### src/rtl/mem_port_arbiter.sv
// mem_port_arbiter
// Shares one Data_Memory line port between the instruction cache (port 0)
// and dcache_top (port 1). One line transaction at a time, round-robin on
// ties, with a watchdog that abandons a transaction the memory never acks.
module mem_port_arbiter #(
  parameter int TIMEOUT = 64,
  parameter int CNT_W   = 7
) (
  input  logic         clk_i,
  input  logic         rst_i,
  input  logic [31:0]  r0_addr_i,
  input  logic [255:0] r0_data_i,
  input  logic         r0_enable_i,
  input  logic         r0_write_i,
  output logic         r0_ack_o,
  output logic [255:0] r0_data_o,
  input  logic [31:0]  r1_addr_i,
  input  logic [255:0] r1_data_i,
  input  logic         r1_enable_i,
  input  logic         r1_write_i,
  output logic         r1_ack_o,
  output logic [255:0] r1_data_o,
  output logic [31:0]  mem_addr_o,
  output logic [255:0] mem_data_o,
  output logic         mem_enable_o,
  output logic         mem_write_o,
  input  logic         mem_ack_i,
  input  logic [255:0] mem_data_i,
  output logic         grant_o,
  output logic         busy_o,
  output logic         err_o
);

  localparam logic [1:0] IDLE    = 2'd0;
  localparam logic [1:0] BUSY    = 2'd1;
  localparam logic [1:0] RELEASE = 2'd2;

  localparam logic [CNT_W-1:0] WDOG_LAST = CNT_W'(TIMEOUT - 1);

  logic [1:0]       state_q, state_d;
  logic             grant_q, grant_d;
  logic             last_q, last_d;
  logic [CNT_W-1:0] wdog_q, wdog_d;
  logic             err_q, err_d;

  logic             busy;
  logic             selEnable;
  logic             selWrite;
  logic [31:0]      selAddr;
  logic [255:0]     selData;

  // Route the granted requester's fields toward the memory side
  always_comb begin
    selEnable = grant_q ? r1_enable_i : r0_enable_i;
    selWrite  = grant_q ? r1_write_i  : r0_write_i;
    selAddr   = grant_q ? r1_addr_i   : r0_addr_i;
    selData   = grant_q ? r1_data_i   : r0_data_i;
  end

  // Next-state logic: grant decision in IDLE, completion/abort/timeout in BUSY
  always_comb begin
    state_d = state_q;
    grant_d = grant_q;
    last_d  = last_q;
    wdog_d  = wdog_q;
    err_d   = err_q;
    case (state_q)
      IDLE: begin
        if (r0_enable_i && r1_enable_i) begin
          grant_d = ~last_q;
          state_d = BUSY;
        end else if (r0_enable_i) begin
          grant_d = 1'b0;
          state_d = BUSY;
        end else if (r1_enable_i) begin
          grant_d = 1'b1;
          state_d = BUSY;
        end
      end
      BUSY: begin
        if (mem_ack_i) begin
          last_d  = grant_q;
          wdog_d  = '0;
          state_d = RELEASE;
        end else if (!selEnable) begin
          wdog_d  = '0;
          state_d = RELEASE;
        end else if (wdog_q == WDOG_LAST) begin
          err_d   = 1'b1;
          wdog_d  = '0;
          state_d = RELEASE;
        end else begin
          wdog_d  = wdog_q + 1'b1;
        end
      end
      RELEASE: begin
        state_d = IDLE;
      end
      default: begin
        state_d = IDLE;
      end
    endcase
  end

  // State registers; last starts at 1 so port 0 wins the first tie
  always_ff @(posedge clk_i or posedge rst_i) begin
    if (rst_i) begin
      state_q <= IDLE;
      grant_q <= 1'b0;
      last_q  <= 1'b1;
      wdog_q  <= '0;
      err_q   <= 1'b0;
    end else begin
      state_q <= state_d;
      grant_q <= grant_d;
      last_q  <= last_d;
      wdog_q  <= wdog_d;
      err_q   <= err_d;
    end
  end

  // Outputs: memory side only driven in BUSY, acks pass through combinationally
  always_comb begin
    busy         = (state_q == BUSY);
    busy_o       = busy;
    grant_o      = grant_q;
    err_o        = err_q;
    mem_enable_o = busy ? selEnable : 1'b0;
    mem_write_o  = busy ? selWrite  : 1'b0;
    mem_addr_o   = busy ? selAddr   : 32'd0;
    mem_data_o   = busy ? selData   : 256'd0;
    r0_ack_o     = busy && mem_ack_i && !grant_q;
    r1_ack_o     = busy && mem_ack_i && grant_q;
    r0_data_o    = r0_ack_o ? mem_data_i : 256'd0;
    r1_data_o    = r1_ack_o ? mem_data_i : 256'd0;
  end

endmodule

### config.mk
export PLATFORM = asap7
export DESIGN_NAME = mem_port_arbiter
export DESIGN_NICKNAME = d
export VERILOG_FILES = /design/src/rtl/mem_port_arbiter.sv
export SDC_FILE = /design/constraint.sdc
export NUM_CORES = 1
export LEC_CHECK = 0
export BUFFER_PORTS_ARGS = -buffer_cell BUFx4_ASAP7_75t_R
export CAP_MARGIN = 25
export CORE_AREA = 0.5 0.5 55.6 55.8
export CORNER = TC
export CTS_CLUSTER_DIAMETER = 25
export DETAILED_ROUTE_END_ITERATION = 8
export DIE_AREA = 0 0 56.1 56.3
export HOLD_SLACK_MARGIN = 3.0
export SLEW_MARGIN = 20
export SYNTH_ARGS = -nofsm -noshare
export SYNTH_HDL_FRONTEND = slang
export SYNTH_SLANG_ARGS = --single-unit
### constraint.sdc
# times in ps, capacitances in fF
create_clock -name clk_i -period 840 [get_ports clk_i]
set_input_delay 126 -clock clk_i [delete_from_list [all_inputs] [get_ports clk_i]]
set_output_delay 126 -clock clk_i [all_outputs]
set_load 2 [all_outputs]
### asap7_excerpts/config.mk
# Some lines of asap7/config.mk
# The design's config.mk overrides what is set with ?=.
export DONT_USE_CELLS          = *x1p*_ASAP7* *xp*_ASAP7*
export DONT_USE_CELLS          += SDF* ICG*
export IO_PLACER_H             ?= M4
export IO_PLACER_V             ?= M5
export PLACE_DENSITY ?= 0.60
export MIN_ROUTING_LAYER       ?= M2
export MIN_CLK_ROUTING_LAYER   ?= M4
export MAX_ROUTING_LAYER       ?= M7
### asap7_excerpts/tech.lef
# Some lines of asap7/lef/asap7_tech_1x_201209.lef
LAYER M1
  TYPE ROUTING ;
  DIRECTION VERTICAL ;
  PITCH 0.036 ;
  WIDTH 0.018 ;
END M1
LAYER M2
  TYPE ROUTING ;
  DIRECTION HORIZONTAL ;
  WIDTH 0.018 ;
  PITCH 0.045 0.036 ;
END M2
LAYER M3
  TYPE ROUTING ;
  DIRECTION VERTICAL ;
  PITCH 0.036 ;
  WIDTH 0.018 ;
END M3
LAYER M4
  TYPE ROUTING ;
  DIRECTION HORIZONTAL ;
  PITCH 0.048 ;
  WIDTH 0.024 ;
END M4
LAYER M5
  TYPE ROUTING ;
  DIRECTION VERTICAL ;
  PITCH 0.048 ;
  WIDTH 0.024 ;
END M5
LAYER M6
  TYPE ROUTING ;
  DIRECTION HORIZONTAL ;
  PITCH 0.064 ;
  WIDTH 0.032 ;
END M6
LAYER M7
  TYPE ROUTING ;
  DIRECTION VERTICAL ;
  PITCH 0.064 ;
  WIDTH 0.032 ;
  TYPE ROUTING ;
  DIRECTION VERTICAL ;
END M7
# Some lines of asap7/lef/asap7sc7p5t_28_R_1x_220121a.lef
SITE asap7sc7p5t
  CLASS CORE ;
  SIZE 0.054 BY 0.270 ;
END asap7sc7p5t
### asap7_excerpts/setRC.tcl
# Some lines of asap7/setRC.tcl
# kohm/um and fF/um, for estimates until the routed wires are extracted.
set_layer_rc -layer M2 -resistance 4.62311E-02 -capacitance 1.84542E-01
set_layer_rc -layer M3 -resistance 3.63251E-02 -capacitance 1.53955E-01
set_layer_rc -layer M4 -resistance 2.03083E-02 -capacitance 1.89434E-01
set_layer_rc -layer M5 -resistance 1.93005E-02 -capacitance 1.71593E-01
set_layer_rc -layer M6 -resistance 1.18619E-02 -capacitance 1.76146E-01
set_layer_rc -layer M7 -resistance 1.25311E-02 -capacitance 1.47030E-01
set_wire_rc -signal -resistance 3.23151E-02 -capacitance 1.73323E-01
set_wire_rc -clock -resistance 5.13971E-02 -capacitance 1.44549E-01
### asap7_excerpts/cells.lib
/* Excerpt of the cell library that the flow read, with its values unchanged. It holds, for a
   selection of cell families, the type with the most total area after synthesis (run 1). It also
   covers part of the worst setup path after synthesis (run 1). Some of that path's arcs have their
   delay table, in full. Units and nominal conditions, the same in each file, are given once. Other
   cells, attributes and tables are omitted. */
/* asap7/lib/NLDM/asap7sc7p5t_AO_RVT_TT_nldm_211120.lib.gz */
library (asap7sc7p5t_AO_RVT_TT_nldm_211120) {
  delay_model : table_lookup;
  capacitive_load_unit (1,ff);
  leakage_power_unit : "1pW";
  time_unit : "1ps";
  voltage_unit : "1V";
  input_threshold_pct_fall : 50;
  input_threshold_pct_rise : 50;
  nom_temperature : 25;
  nom_voltage : 0.7;
  output_threshold_pct_fall : 50;
  output_threshold_pct_rise : 50;
  slew_lower_threshold_pct_fall : 10;
  slew_lower_threshold_pct_rise : 10;
  slew_upper_threshold_pct_fall : 90;
  slew_upper_threshold_pct_rise : 90;
  operating_conditions (PVT_0P7V_25C) {
    process : 1;
    temperature : 25;
    voltage : 0.7;
  }
  cell (AO21x1_ASAP7_75t_R) {
    area : 0.08748;
    leakage_power () {
      value : 121.333;
    }
    pin (Y) {
      direction : output;
      function : "(A1 * A2) + (B)";
      max_capacitance : 46.08;
    }
    pin (A1) {
      direction : input;
      capacitance : 0.556025;
    }
    pin (A2) {
      direction : input;
      capacitance : 0.57002;
    }
    pin (B) {
      direction : input;
      capacitance : 0.570737;
    }
  }
}
/* asap7/lib/NLDM/asap7sc7p5t_INVBUF_RVT_TT_nldm_220122.lib.gz */
library (asap7sc7p5t_INVBUF_RVT_TT_nldm_211120) {
  lu_table_template (delay_template_7x7_x1) {
    variable_1 : input_net_transition;
    variable_2 : total_output_net_capacitance;
  }
  cell (BUFx12f_ASAP7_75t_R) {
    area : 0.26244;
    pin (Y) {
      direction : output;
      function : "A";
      max_capacitance : 368.64;
      timing () {
        related_pin : "A";
        timing_sense : positive_unate;
        timing_type : combinational;
        cell_rise (delay_template_7x7_x1) {
          index_1 ("5, 10, 20, 40, 80, 160, 320");
          index_2 ("5.76, 11.52, 23.04, 46.08, 92.16, 184.32, 368.64");
          values ( \
            "15.1862, 17.7752, 22.2719, 30.6077, 46.8387, 79.0733, 143.455", \
            "16.961, 19.547, 24.0485, 32.4115, 48.6556, 80.9249, 145.258", \
            "20.194, 22.7676, 27.2723, 35.6106, 51.8465, 84.1, 148.491", \
            "25.062, 27.7024, 32.2982, 40.6709, 56.8764, 89.1262, 153.534", \
            "31.7529, 34.5034, 39.1339, 47.5545, 63.868, 96.2138, 160.479", \
            "40.5799, 43.5814, 48.4611, 56.9025, 73.1442, 105.411, 169.9", \
            "51.7309, 55.1891, 60.4784, 69.1332, 85.4139, 117.54, 181.874" \
          );
        }
      }
    }
    pin (A) {
      direction : input;
      capacitance : 2.34288;
    }
  }
  cell (BUFx2_ASAP7_75t_R) {
    area : 0.0729;
    leakage_power () {
      value : 136.426;
    }
    pin (Y) {
      direction : output;
      function : "A";
      max_capacitance : 92.16;
      timing () {
        related_pin : "A";
        timing_sense : positive_unate;
        timing_type : combinational;
        cell_rise (delay_template_7x7_x1) {
          index_1 ("5, 10, 20, 40, 80, 160, 320");
          index_2 ("1.44, 2.88, 5.76, 11.52, 23.04, 46.08, 92.16");
          values ( \
            "17.1391, 20.4947, 26.5415, 38.1179, 60.9729, 106.576, 197.685", \
            "18.9382, 22.2233, 28.3809, 39.8884, 62.7182, 108.327, 199.436", \
            "22.2077, 25.515, 31.5351, 43.0399, 65.9169, 111.526, 202.637", \
            "27.6291, 31.04, 37.1229, 48.6769, 71.4952, 117.088, 208.215", \
            "34.9755, 38.488, 44.615, 56.2311, 79.1033, 124.755, 215.846", \
            "44.65, 48.4698, 54.6971, 66.3408, 89.2373, 135.164, 226.117", \
            "56.8816, 61.3067, 67.9985, 79.7046, 102.412, 148.057, 239.265" \
          );
        }
      }
    }
    pin (A) {
      direction : input;
      capacitance : 0.534279;
    }
  }
}
/* asap7/lib/NLDM/asap7sc7p5t_SIMPLE_RVT_TT_nldm_211120.lib.gz */
library (asap7sc7p5t_SIMPLE_RVT_TT_nldm_211120) {
  lu_table_template (delay_template_7x7_x1) {
    variable_1 : input_net_transition;
    variable_2 : total_output_net_capacitance;
  }
  cell (AND2x2_ASAP7_75t_R) {
    area : 0.08748;
    leakage_power () {
      value : 149.786;
    }
    pin (Y) {
      direction : output;
      function : "(A * B)";
      max_capacitance : 92.16;
    }
    pin (A) {
      direction : input;
      capacitance : 0.483326;
    }
    pin (B) {
      direction : input;
      capacitance : 0.526322;
    }
  }
  cell (AND2x4_ASAP7_75t_R) {
    area : 0.1458;
    pin (Y) {
      direction : output;
      function : "(A * B)";
      max_capacitance : 184.32;
      timing () {
        related_pin : "B";
        timing_sense : positive_unate;
        timing_type : combinational;
        cell_rise (delay_template_7x7_x1) {
          index_1 ("5, 10, 20, 40, 80, 160, 320");
          index_2 ("2.88, 5.76, 11.52, 23.04, 46.08, 92.16, 184.32");
          values ( \
            "18.6756, 22.2682, 28.5449, 40.2857, 63.2685, 109.031, 200.424", \
            "20.1789, 23.7591, 30.0405, 41.7883, 64.7817, 110.548, 201.936", \
            "23.3771, 26.9482, 33.2286, 44.9868, 67.9941, 113.772, 205.17", \
            "28.2726, 31.9331, 38.3142, 50.109, 73.11, 118.879, 210.289", \
            "34.775, 38.4717, 44.768, 56.6828, 79.77, 125.643, 216.998", \
            "43.2358, 47.1337, 53.5716, 65.3114, 88.4222, 134.665, 225.958", \
            "53.4335, 57.8262, 64.5998, 76.3532, 99.2799, 145.099, 236.736" \
          );
        }
      }
    }
    pin (A) {
      direction : input;
      capacitance : 1.02282;
    }
    pin (B) {
      direction : input;
      capacitance : 0.986417;
    }
  }
}
=== The excerpt's cells in the synthesized netlist (run 1) ===
{| class="wikitable"
|+ Instances and area
! library cell !! count !! total area (µm²)
|-
| AND2x2 || 1028 || 89.929
|-
| AO21x1 || 290 || 25.369
|-
| AND2x4 || 63 || 9.185
|-
| BUFx2 || 99 || 7.217
|-
| BUFx12f || 8 || 2.100
|-
| types not in the excerpt (24) || 105 || 16.096
|-
| total || 1593 || 149.897
|}

=== Slew, load and delay along the worst setup path after synthesis (run 1) ===
No wires, ideal clock.

* Path type: input port to output port
* Input arrival: 126.0 ps

{| class="wikitable"
|+ Arc by arc
! library cell !! arc !! edges !! input slew (ps) !! fanout !! load capacitance (fF) !! arc delay (ps)
|-
| BUFx2 || A -> Y || rise -> rise || 0.0 || 7 || 5.91 || 25.0
|-
| AND3x4 || B -> Y || rise -> rise || 29.6 || 6 || 7.49 || 39.5
|-
| BUFx12f || A -> Y || rise -> rise || 25.1 || 10 || 14.30 || 25.1
|-
| BUFx6f || A -> Y || rise -> rise || 16.5 || 10 || 9.85 || 24.0
|-
| AND2x4 || B -> Y || rise -> rise || 18.8 || 1 || 2.00 || 21.9
|}

* Arrival: 261.6 ps
* Data required time: 714.0 ps
* Setup slack: 452.4 ps

==> flow_results.org, run 1 <==
** Route
- The final route contains between 20000 and 25000 vias.
- Wire length after detailed routing :: about 23 mm
- After the first detailed-routing iteration, the DRC count stood at slightly above 400.
- The first TritonRoute pass finished after 4 iterations.
- Post-route DRC :: 0
- The detail route stage leaves a number of antenna-violating nets equal to 0.
- Dividing the detail-routed via count by the number of cells gives 6.34.
- Routed length per placed instance :: around 6.1 um

** Global route
- Across every metal layer, demand over resource in global routing totals about 8.2%.
- The total overflow left after global routing is 0.
- The first global-routing pass estimated about 27 mm of wire.
- The number of global-route vias before repair came to about 21000.
- Maximum number of pins on one net before global-route repair :: about 120

** Synth
- The netlist uses 29 different library cells.
- Synthesized area divided by synthesized cell count :: ~0.094 um2
- Post-synth design cell area :: approximately 150 um2
- Seq/Total Area, Yosys :: under 10%
- Top cell type's share of synthesized area :: about three fifths
- Ranked by total cell area, the synthesized netlist is headed by AND2x2_ASAP7_75t_R, AO21x1_ASAP7_75t_R, AND2x4_ASAP7_75t_R, BUFx2_ASAP7_75t_R, BUFx6f_ASAP7_75t_R.
- Among all flip-flop cells after synthesis, the most frequent one is DFFASRHQNx1_ASAP7_75t_R.
- Synthesized netlist cell count :: roughly 1600
- Yosys warnings :: 1
- For this run, asynchronously set or reset flops after synthesis account for 100%.
- Counting flops and latches in the post-synthesis netlist gives 12.
- Of all cell types, the one taking the most synthesized area is AND2x2_ASAP7_75t_R.

** Floorplan
- Die Y-Extent :: 56.3 um
- The floorplan has ~200 rows.
- In this run the standard cell core region covers 3030 um2.
- For this design the top-level I/O count stands at ~1600.
- The die covers 3160 um2.
- The die is around 56 um wide.
- Once the floorplan was initialized, standard cells occupied 4.95% of the core.

** Cells and area
- The area growth from synthesis to layout is 118%.
- The finished layout holds roughly 3700 standard cells, fillers aside.
- Layout Nets :: about 4000
- Share of final-layout standard cells stronger than drive strength 1 :: 89.0%
- 0 antenna diodes ended up in the layout.
- Counting the fill cells in the layout gives between 10000 and 15000.

** Setup path
- Endpoint of the lowest-slack register-to-register path :: state_q[0]
- Counting cells, the worst reg-to-reg path comes to 5.
- Worst reg-to-reg setup slack :: ~500 ps
- By startpoint and endpoint, the worst setup path is classified as flop to output pin.
- STA puts the critical path data arrival time at between 500 and 600 ps.
- Required time at the endpoint of the critical path :: between 700 and 800 ps
- In this run the worst path has a maximum fanout of 93.
- The worst setup path is captured at an output pin.
- Element type at the critical path start :: flop
- FF-to-FF Start :: grant_o

** STA
- Derived from the worst setup path, the maximum achievable clock frequency is approximately 1.6 GHz.
- Unrepaired setup endpoints after global routing :: false
- The worst path needs approximately 640 ps of the cycle, external delays included.
- Final worst path period share :: around three quarters
- On the final layout, the worst clock skew is around 1.2 ps.
- The final-report max-slew violation count came to 0.
- For the final routed database, the setup TNS stands at 0 ps.
- For the pin with the worst max-slew slack, the measured transition is about 240 ps.
- Setup violations remaining at the end of the flow were counted as 0.
- Headroom to the max-slew limit came out at 24.4%.
- Final number of hold-violating endpoints :: 0

** Clock tree
- The tree is rooted in a BUFx16f_ASAP7_75t_R.
- CTS built an H-tree with a depth of 1.
- Clock-pin slew was measured on the worst setup and hold paths at roughly 8.4 ps.
- Number of sinks handled by clock tree synthesis :: 12
- The number of clock buffers added by TritonCTS is 3.
- TritonCTS built the clock tree.
- The clock reaches the later pin of the worst-skew pair after 35 ps.
- Buffers from clock root to sink, at most :: 2
- Post-CTS sizing :: 0
- The number of hold buffers added after CTS was 0.
- Number of post-CTS setup repair buffers :: 0

** Power and ir drop
- Summed over all cells, the static leakage comes to about 0.43 uW.
- In this run the power spent charging and discharging nets is between 700 and 800 uW.
- Internal power component :: 1010 uW
- Worst voltage drop across the vdd grid :: 1.71 mV
- In this run switching power makes up between 40% and 50% of total power.
- The share of total power dissipated in sequential elements is about 1.6%.
- Fraction of power consumed by the clock network :: around 2%
- PD cells :: roughly 5500 nW/um2
- Combinational cells account for a little under 100% of the total power.

** Hold path
- Counting instances, the worst hold path has a depth of 1.
- For hold timing, the worst endpoint is err_o.
- Startpoint of the lowest-slack hold path :: err_o
- The min-delay analysis places its worst path in the category flop to flop.

** Placement
- The congestion estimate from routability-driven global placement came to ~0.78.
- Hpwl dp :: 21.4 mm
- Buffers added on ports :: about 1600
- The number of placed instances, taps included, is 3731.

** Outcome
- The run finished with clean final reports.

** Run
- Across the run, the number of max-cap violations was 0.
==> how the worst max path moves through the flow <==
| stage | startpoint | endpoint | slack (ps) |
|---|---|---|---|
| after floorplan | mem_ack_i | r0_data_o[77] | 452 |
| after global placement | grant_o | mem_data_o[9] | 248 |
| after detailed placement | grant_o | mem_data_o[9] | 250 |
| after CTS | grant_o | mem_data_o[9] | 212 |
| after global routing | state_q[0] | r0_data_o[198] | 189 |
| final | state_q[0] | r0_data_o[198] | 198 |
==> worst max-delay path, cell delays in order, from the launching register on <==
cell and delay, ps:
DFFASRHQNx1_ASAP7_75t_R 79, INVx3_ASAP7_75t_R 18, NAND2x2_ASAP7_75t_R 29, INVx6_ASAP7_75t_R 30
AND3x4_ASAP7_75t_R 76, BUFx6f_ASAP7_75t_R 53, AND2x2_ASAP7_75t_R 59, BUFx4_ASAP7_75t_R 29
==> per-layer routing <==
layer / vias to the layer above / wire length, um / GRT usage (%)
M6: 20 / 296 / 1.01
M5: 86 / 2850 / 5.74
M7: - / 5 / 0
M4: 1160 / 5240 / 9.83
M2: 11500 / 6320 / 12.9
M1: 7996 / - / -
M3: 2941 / 7990 / 12.6
==> placed cells by master (no fill, tap or decap), types with 2 or more instances in the layout <==
cell type	Yosys	layout
AND2x2_ASAP7_75t_R	1028	1028
AND2x4_ASAP7_75t_R	63	63
AND3x1_ASAP7_75t_R	2	2
AND3x4_ASAP7_75t_R	2	2
AO21x1_ASAP7_75t_R	290	290
AOI21x1_ASAP7_75t_R	4	4
BUFx16f_ASAP7_75t_R	0	8
BUFx24_ASAP7_75t_R	0	2
BUFx3_ASAP7_75t_R	3	10
BUFx4_ASAP7_75t_R	0	1645
BUFx6f_ASAP7_75t_R	43	7
DFFASRHQNx1_ASAP7_75t_R	12	12
INVx1_ASAP7_75t_R	6	5
NAND2x1_ASAP7_75t_R	3	3
NOR2x1_ASAP7_75t_R	3	3
OA211x2_ASAP7_75t_R	3	3
OA21x2_ASAP7_75t_R	3	3
OAI21x1_ASAP7_75t_R	2	2
OR3x1_ASAP7_75t_R	5	5
OR4x1_ASAP7_75t_R	2	2
TIEHIx1_ASAP7_75t_R	1	12
XOR2x2_ASAP7_75t_R	3	3
==> cell type report <==
class | instances | area, um2 | share of cell area [%]
repair buffers | 1670 | 172 | 52.9
multi-input cells | 1419 | 129 | 39.6
well taps | 614 | 17.9 | 5.49
flip-flops and latches | 12 | 4.55 | 1.39
clock buffers | 4 | 1.14 | 0.349
tie cells | 12 | 0.525 | 0.161
inverters | 8 | 0.496 | 0.152
==> flip-flops by register name, summed over array words and instances (netlist names) <==
register  flops
wdog_q        7
state_q       2
err_o         1
grant_o       1
last_q        1
==> synthesized netlist by cell type (2+ instances only) <==
| cell | number |
|---|---|
| OR3x1_ASAP7_75t_R | 5 |
| OR4x1_ASAP7_75t_R | 2 |
| NOR2x1_ASAP7_75t_R | 3 |
| BUFx3_ASAP7_75t_R | 3 |
| OA21x2_ASAP7_75t_R | 3 |
| AND2x2_ASAP7_75t_R | 1028 |
| OAI21x1_ASAP7_75t_R | 2 |
| DFFASRHQNx1_ASAP7_75t_R | 12 |
| BUFx2_ASAP7_75t_R | 99 |
| AND3x1_ASAP7_75t_R | 2 |
| AND3x4_ASAP7_75t_R | 2 |
| AOI21x1_ASAP7_75t_R | 4 |
| BUFx12f_ASAP7_75t_R | 8 |
| XOR2x2_ASAP7_75t_R | 3 |
| OA211x2_ASAP7_75t_R | 3 |
| INVx1_ASAP7_75t_R | 6 |
| AO21x1_ASAP7_75t_R | 290 |
| BUFx6f_ASAP7_75t_R | 43 |
| AND2x4_ASAP7_75t_R | 63 |
| NAND2x1_ASAP7_75t_R | 3 |
==> power groups by stage <==
| stage | sequential (uW) | clock [uW] | combinational [uW] |
|---|---|---|---|
| floorplan | 27.4 | 0 | 1030 |
| global placement | 28.1 | 0 | 1740 |
| detailed placement | 28.3 | 0 | 1740 |
| CTS | 28.1 | 36.5 | 1740 |
| global route | 28.7 | 37.4 | 1820 |
| finish | 28.2 | 36.3 | 1740 |
==> logic make-up after synthesis <==
kind of cell | synth area share (%)
buf+inv | 10.9
compound gates | 18.2
flops | 3.03
xor+xnor | 0.321
other cells | 0.0292
simple gates | 67.6
==> through the flow <==
stage                     power (uW)  setup WS [ps]  util, %  instance area [um2]  hold slack, ps
after floorplan                 1050            452        -                  150            53.6
after global placement          1760            248     10.6                  322            55.3
after detailed placement        1770            250     10.7                  324            55.6
after CTS                       1810            212     10.7                  325            55.7
after global routing            1880            189     10.8                  326            57.1
final                           1800            198     10.8                  326            55.3
(Power assumes the default switching activity.)
==> run 2: changes to the inputs <==
--- a/config.mk
+++ b/config.mk
@@ -7,11 +7,11 @@
 export LEC_CHECK = 0
 export BUFFER_PORTS_ARGS = -buffer_cell BUFx4_ASAP7_75t_R
 export CAP_MARGIN = 25
-export CORE_AREA = 0.5 0.5 55.6 55.8
+export CORE_AREA = 0.5 0.5 56.3 56.5
 export CORNER = TC
 export CTS_CLUSTER_DIAMETER = 25
 export DETAILED_ROUTE_END_ITERATION = 8
-export DIE_AREA = 0 0 56.1 56.3
+export DIE_AREA = 0 0 56.8 57
 export HOLD_SLACK_MARGIN = 3.0
 export SLEW_MARGIN = 20
 export SYNTH_ARGS = -nofsm -noshare
==> constraint.sdc (replaced) <==
# times in ps, capacitances in fF
create_clock -name clk_i -period 670 [get_ports clk_i]
set_input_delay 100.5 -clock clk_i [delete_from_list [all_inputs] [get_ports clk_i]]
set_output_delay 100.5 -clock clk_i [all_outputs]
set_load 2 [all_outputs]
==> run 2 against run 1 <==
  * Register-to-register slack worse by 170 ps
  * Non-clock buffer count increased by 8
  * Clock power increased by 11%
==> flow_results.org, run 2 (synthesized netlist as in run 1, its figures left out) <==
** STA
- The worst path uses a little under nine tenths of the clock period.
- Peak Freq :: roughly 1.7 GHz
- Final number of hold-violating endpoints :: 0
- At the pin with the least slew margin, the transition time is 215 ps.
- Setup clock skew after layout :: 1.09 ps
- Headroom to the max-slew limit :: ~33%
- The worst path needs between 500 and 600 ps of the cycle, external delays included.
- Slew Limit Fails :: 0
- Across all setup checks in the final design, the least slack found is around 98 ps.
- Setup repair after global routing left no endpoint under its margin.
- Setup violations remaining at the end of the flow were counted as 0.
- Sum of negative setup slack :: 0 ps

** Hold path
- The path with the worst hold slack has its endpoint at last_q.
- Startpoint of the lowest-slack hold path :: last_q
- Counting instances, the worst hold path has a depth of 1.
- Hold Path Class :: flop to flop

** Global route
- The number of global-route vias before repair came to 20500.
- Maximum number of pins on one net before global-route repair :: 100
- In the global route stage, overall resource usage came out at 8.03%.
- GRT overflow :: 0
- The first global-routing pass estimated around 27 mm of wire.

** Cells and area
- Share of final-layout standard cells stronger than drive strength 1 :: between 80% and 90%
- Layout Nets :: 3973
- Top Registers :: wdog_q: 7 flops, state_q: 2 flops
- The repair_antennas step left the layout with diodes totalling 0.
- The register with the most flip-flops in the final layout is wdog_q.
- The finished layout holds between 3000 and 4000 standard cells, fillers aside.
- Number of flip-flops under the largest register name :: 7
- After filler insertion, the fill cell instance count of the layout stands at 12000.
- Leaving out fill and tap cells, the most frequent cells in the layout are BUFx4_ASAP7_75t_R, AND2x2_ASAP7_75t_R, AO21x1_ASAP7_75t_R.
- Final design utilization :: 10.5%
- Synth-to-layout area growth :: 117%
- Most frequent standard cell in the layout excluding fill and tap cells :: BUFx4_ASAP7_75t_R

** Floorplan
- After floorplanning, the core was divided into roughly 210 placement rows.
- The die is around 57 um tall.
- Boundary Pins :: ~1600
- The floorplan step set the die width to ~57 um.
- The die covers 3240 um2.
- The floorplan step defined a core boundary enclosing just over 3000 um2.
- The initial utilization of the core area, before any placement, comes to 4.81%.

** Clock tree
- TritonCTS clock tree :: done
- Buffers from clock root to sink, at most :: 2
- Number of sinks handled by clock tree synthesis :: 12
- For the worst-skew pair, the clock arrives at the later sink with an insertion delay of approximately 36 ps.
- Number of post-CTS setup repair buffers :: 0
- The number of hold buffers added after CTS was 0.
- The number of gates resized after CTS was 0.
- Clock-pin slew on the worst setup and hold paths :: just over 8 ps
- Root Driver :: BUFx16f_ASAP7_75t_R
- TritonCTS buffer count :: 3
- In this run the number of H-tree levels came out at 1.

** Placement
- Number of cells in the design after placement :: 3749
- Hpwl dp :: 21.5 mm
- Buffers added on ports :: around 1600
- At the end of routability-driven placement, the weighted congestion stood at roughly 0.83.
- Minimum setup slack after placement :: roughly 160 ps

** Route
- The first detailed-routing pass took 4 iterations.
- Number of DRC markers after the initial detailed-route iteration :: roughly 440
- Dividing the detail-routed wire length by the instance count gives 6.07 um.
- Summing over every cut layer, the via total after detailed routing is roughly 24000.
- Post-route DRC :: 0
- After detailed routing, the number of vias per cell comes to between 6 and 7.
- The routed design has approximately 23 mm of wire.
- Antenna Nets Post-Route :: 0

** Setup path
- CP Capture Type :: output pin
- Element type at the critical path start :: flop
- Data arrives at the worst endpoint at 472 ps.
- Top fanout value on the critical path :: 56
- In this run the critical register-to-register path is captured at state_q[0].
- Worst reg-to-reg setup slack :: around 330 ps
- Worst path cell trace :: INVx3, NAND2x2, INVx6, AND3x4, BUFx6f, AND2x2, BUFx4
- Required time at the endpoint of the critical path :: between 500 and 600 ps
- For the worst flop-to-flop path, the logic depth is 5.
- In this design, the stage delay of the slowest critical-path cell is approximately 80 ps.
- The critical path in this run is classified as flop to output pin.
- Among all stages on the critical path, the largest delay is contributed by DFFASRHQNx1_ASAP7_75t_R.
- In this run the critical register-to-register path is launched from grant_o.

** Outcome
- Outcome :: finished, final reports clean

** Power and ir drop
- Power spread over the standard cell area amounts to a little under 7000 nW/um2.
- Summed over all cells, the static leakage comes to about 0.43 uW.
- Worst voltage drop across the vdd grid :: between 1.5 and 2 mV

** Run
- Max-cap violations in this run came to 0.
[run 2: cell count changes in the layout (fill, tap and decap cells not counted), sizes merged]
| cell | before | now |
|---|---|---|
| BUF | 1674 | 1681 |
[run 2: cell type report]
type / count / area [um2] / area share [%]
clock buffers: 3 / 0.962 / 0.295
inverters: 8 / 0.496 / 0.152
multi-input cells: 1419 / 129 / 39.6
flip-flops and latches: 12 / 4.55 / 1.40
well taps: 623 / 18.2 / 5.57
tie cells: 12 / 0.525 / 0.161
repair buffers: 1678 / 172 / 52.8
[run 2: through the flow]
step           area, um2  hold slack, ps  total power [uW]
2_1_floorplan        150            53.6              1320
3_3_place_gp         324            57.2              2220
3_5_place_dp         324            57.1              2210
4_1_cts              325            57.8              2260
5_1_grt              326            58.8              2340
6_report             326            58.6              2240
[run 2: worst max path at each step]
stage | startpoint | endpoint | slack, ps | cells after the start
final | state_q[0] | r0_data_o[205] | 98 | 7
after global routing | state_q[0] | r0_data_o[215] | 70 | 7
after CTS | state_q[0] | r0_data_o[205] | 118 | 7
after detailed placement | state_q[0] | r0_data_o[205] | 158 | 7
after global placement | state_q[0] | r0_data_o[175] | 160 | 7
after floorplan | state_q[0] | r0_data_o[77] | 331 | 7
[run 2: critical path, delay by kind of cell, from the launching register on]
kind	cells	cell delay, ps
buffers and inverters	4	135
DFF	1	78
and+or+nand+nor	3	132
[run 2: where the power goes]
group	total, uW	leakage [uW]	switching [uW]	internal, uW
Clock	40.3	0.00153	9.45	30.9
Sequential	37.8	0.00193	11.8	25.9
Combinational	2170	0.423	974	1190
Total	2240	0.427	995	1250
[run 2: per-layer routing]
layer / up-vias / track usage (%) / wire (um)
M6: 44 / 0.621 / 219
M3: 3005 / 11.7 / 7640
M1: 8011 / - / -
M7: - / 0 / 61
M2: 11500 / 13.8 / 6910
M4: 1223 / 8.76 / 4910
M5: 106 / 6.25 / 3060
==> run 3: changes to the inputs <==
==> constraint.sdc (replaced) <==
# times in ps, capacitances in fF
create_clock -name clk_i -period 670 [get_ports clk_i]
set_input_delay 134 -clock clk_i [delete_from_list [all_inputs] [get_ports clk_i]]
set_output_delay 134 -clock clk_i [all_outputs]
set_load 2 [all_outputs]
==> run 3 against run 2 <==
  * Via count decreased by 1.6%
  * Non-clock buffer count decreased by 7
  * Critical path type unchanged
  * Setup slack got worse by 42 ps
==> flow_results.org, run 3 (synthesized netlist as in run 1, its figures left out) <==
** Outcome
- Outcome :: finished, final reports clean

** Placement
- Prior to clock tree synthesis, the placed netlist has a worst setup slack of roughly 110 ps.
- After detailed placement, the total cell area comes to ~320 um2.
- Hpwl dp :: around 22 mm
- Buffers added on ports :: roughly 1600
- Final weighted congestion in routability-driven placement :: between 0.8 and 0.9

** STA
- On the final layout, the worst clock skew is 1.17 ps.
- Static timing analysis puts the maximum clock frequency at approximately 1.6 GHz.
- The smallest clock period supported by the final layout is computed as around 600 ps.
- Final count of negative-setup-slack endpoints :: 0
- Setup repair after global routing left no endpoint under its margin.
- After routing, the total negative slack on setup checks comes to 0 ps.
- The final-report max-slew violation count is 0.
- The worst pin sits at a relative slew slack of around a fifth.
- Final worst path period share :: between 90% and 100%
- The number of hold violations in the final report was 0.
- For the pin with the worst max-slew slack, the measured transition is ~260 ps.
- Worst Setup Slack, final :: 55.5 ps

** Cells and area
- Cells fill a little over a tenth of the core in the end.
- At the end of the flow, the number of nets in the layout was roughly 4000.
- The library cell used most frequently in the layout, excluding fill and tap cells, is BUFx4_ASAP7_75t_R.
- Number of antenna cells inserted :: 0
- The area growth from synthesis to layout is 116%.
- Cells with a size suffix above 1 make up roughly nine tenths of the layout.
- Counting flops per register, the top entry is wdog_q.
- In the final layout, the registers with the most flip-flops are wdog_q: 7 flops, state_q: 2 flops.
- Final design area excluding fillers :: approximately 320 um2
- Number of flip-flops under the largest register name :: 7
- In the layout the commonest cells are BUFx4_ASAP7_75t_R, AND2x2_ASAP7_75t_R, AO21x1_ASAP7_75t_R.

** Clock tree
- Worst-Skew Late Latency :: 35 ps
- TritonCTS clock tree :: done
- Post-CTS sizing :: 0
- Number of post-CTS setup repair buffers :: 0
- The clock net in this run drives a total of 12 sinks.
- TritonCTS buffer count :: 3
- CTS built an H-tree with a depth of 1.
- Clock-pin slew on the worst setup and hold paths :: between 8 and 9 ps
- Root Driver :: BUFx16f_ASAP7_75t_R
- Buffers from clock root to sink, at most :: 2
- Hold-fix buffers, CTS :: 0

** Setup path
- Required time at the endpoint of the critical path :: between 500 and 600 ps
- CP Capture Type :: output pin
- The worst setup path is launched from a flop.
- Data arrives at the worst endpoint at 481 ps.
- Top fanout value on the critical path :: between 80 and 90
- Launch point of the critical path :: state_q[0]
- Critical path start-end classification :: flop to output pin
- The startpoint identified for the worst register-to-register timing path is grant_o.

** Power and ir drop
- IR analysis of the VDD net gives a maximum drop of about 1.7 mV.
- For this design the ratio of total power to cell area is approximately 6800 nW/um2.
- In this run the static leakage power is around 0.42 uW.
- Net switching component of the power :: slightly below 1000 uW
- Fraction of power consumed by the clock network :: 1.8%
- Switching power as a share of total power :: ~44%
- Internal power comes to between 1000 and 1500 uW.
- Combinational cells account for between 90 and 100% of the total power.
- In this run, flip-flops and latches consume under 10% of the power.
- Total Power Consumption :: ~2200 uW

** Global route
- The total overflow left after global routing is 0.
- Global-route wire length before repair :: 26.5 mm
- Maximum number of pins on one net before global-route repair :: 101
- Number of global-route vias before repair :: approximately 20000
- Global-route usage over all layers :: under 10%

** Route
- The first detailed-routing pass ran for 4 iterations.
- Number of DRC markers after the initial detailed-route iteration :: 428
- The routed layout has 23500 vias.
- For this block, wires on M2 add up to approximately 6.6 mm.
- Routed length per placed instance :: slightly above 6 um
- After detailed routing, the number of remaining DRC violations is 0.
- The count of nets left with antenna violations once routing finished came out at 0.
- Using the TritonRoute via totals, the vias-per-cell ratio works out to 6.28.
- Total M4 wirelength after detailed routing :: around 5.3 mm
- In the detailed route, the total length drawn on M3 is roughly 7.5 mm.
- Wires add up to ~23 mm.

** Floorplan
- Row cnt :: between 200 and 250
- Core region area :: between 3000 and 4000 um2
- Boundary Pins :: about 1600
- In this run the vertical extent of the chip is approximately 57 um.
- The floorplan step defined a die boundary enclosing 3240 um2.
- For this configuration, the core starts out at a cell density of under 10%.
- Die W :: 56.8 um

** Hold path
- In this run the most critical hold path is launched from err_o.
- The min-delay analysis places its worst path in the category flop to flop.

** Run
- Number of maximum-capacitance violations :: 0
==> run 3: per-stage QoR <==
| step | std cells | hold slack, ps |
|---|---|---|
| 2_1_floorplan | 1604 | 53.6 |
| 3_3_place_gp | 3744 | 56.1 |
| 3_5_place_dp | 3744 | 56.7 |
| 4_1_cts | 3747 | 56.9 |
| 5_1_grt | 3748 | 58.4 |
| 6_report | 3748 | 56.0 |
==> run 3: power groups by stage <==
| stage | combinational, uW | clock, uW | sequential (uW) |
|---|---|---|---|
| floorplan | 1290 | 0 | 34.3 |
| global placement | 2170 | 0 | 34.4 |
| detailed placement | 2170 | 0 | 34.6 |
| CTS | 2170 | 40.3 | 34.4 |
| global route | 2250 | 41.1 | 34.9 |
| finish | 2150 | 39.9 | 34.3 |
==> run 3: critical path: stages (launching register included) <==
cell,delay [ps]
DFFASRHQNx1_ASAP7_75t_R,78
INVx3_ASAP7_75t_R,18
NAND2x2_ASAP7_75t_R,30
INVx6_ASAP7_75t_R,28
AND3x4_ASAP7_75t_R,67
BUFx6f_ASAP7_75t_R,46
AND2x2_ASAP7_75t_R,57
BUFx4_ASAP7_75t_R,29
==> run 3: area by class of cell <==
type / count / area (um2)
fillers: 12000 / 2790
repair buffers: 1671 / 171
multi-input cells: 1419 / 129
well taps: 623 / 18.2
flip-flops and latches: 12 / 4.55
clock buffers: 3 / 0.962
tie cells: 12 / 0.525
inverters: 8 / 0.496
==> run 3: routing by layer <==
| layer | global-route usage, % | vias up | part of all wire, % |
|---|---|---|---|
| M7 | 0 | - | 0.14 |
| M4 | 9.49 | 1210 | 23 |
| M3 | 11.5 | 2985 | 33 |
| M2 | 13.2 | 11200 | 29 |
| M6 | 0.411 | 36 | 0.63 |
| M1 | - | 7997 | - |
| M5 | 6.57 | 98 | 14 |
==> run 3: worst paths after layout <==
path / to / slack (ps) / cells after the start
worst max register to register: wdog_q[3] / 305 / 6
worst min-delay path: err_o / 56 / 1
worst max-delay path: r0_data_o[255] / 55 / 7
worst min register to register: err_o / 56 / 1
min in group asynchronous: state_q[0] / 134 / 2
max in group asynchronous: last_q / 485 / 2
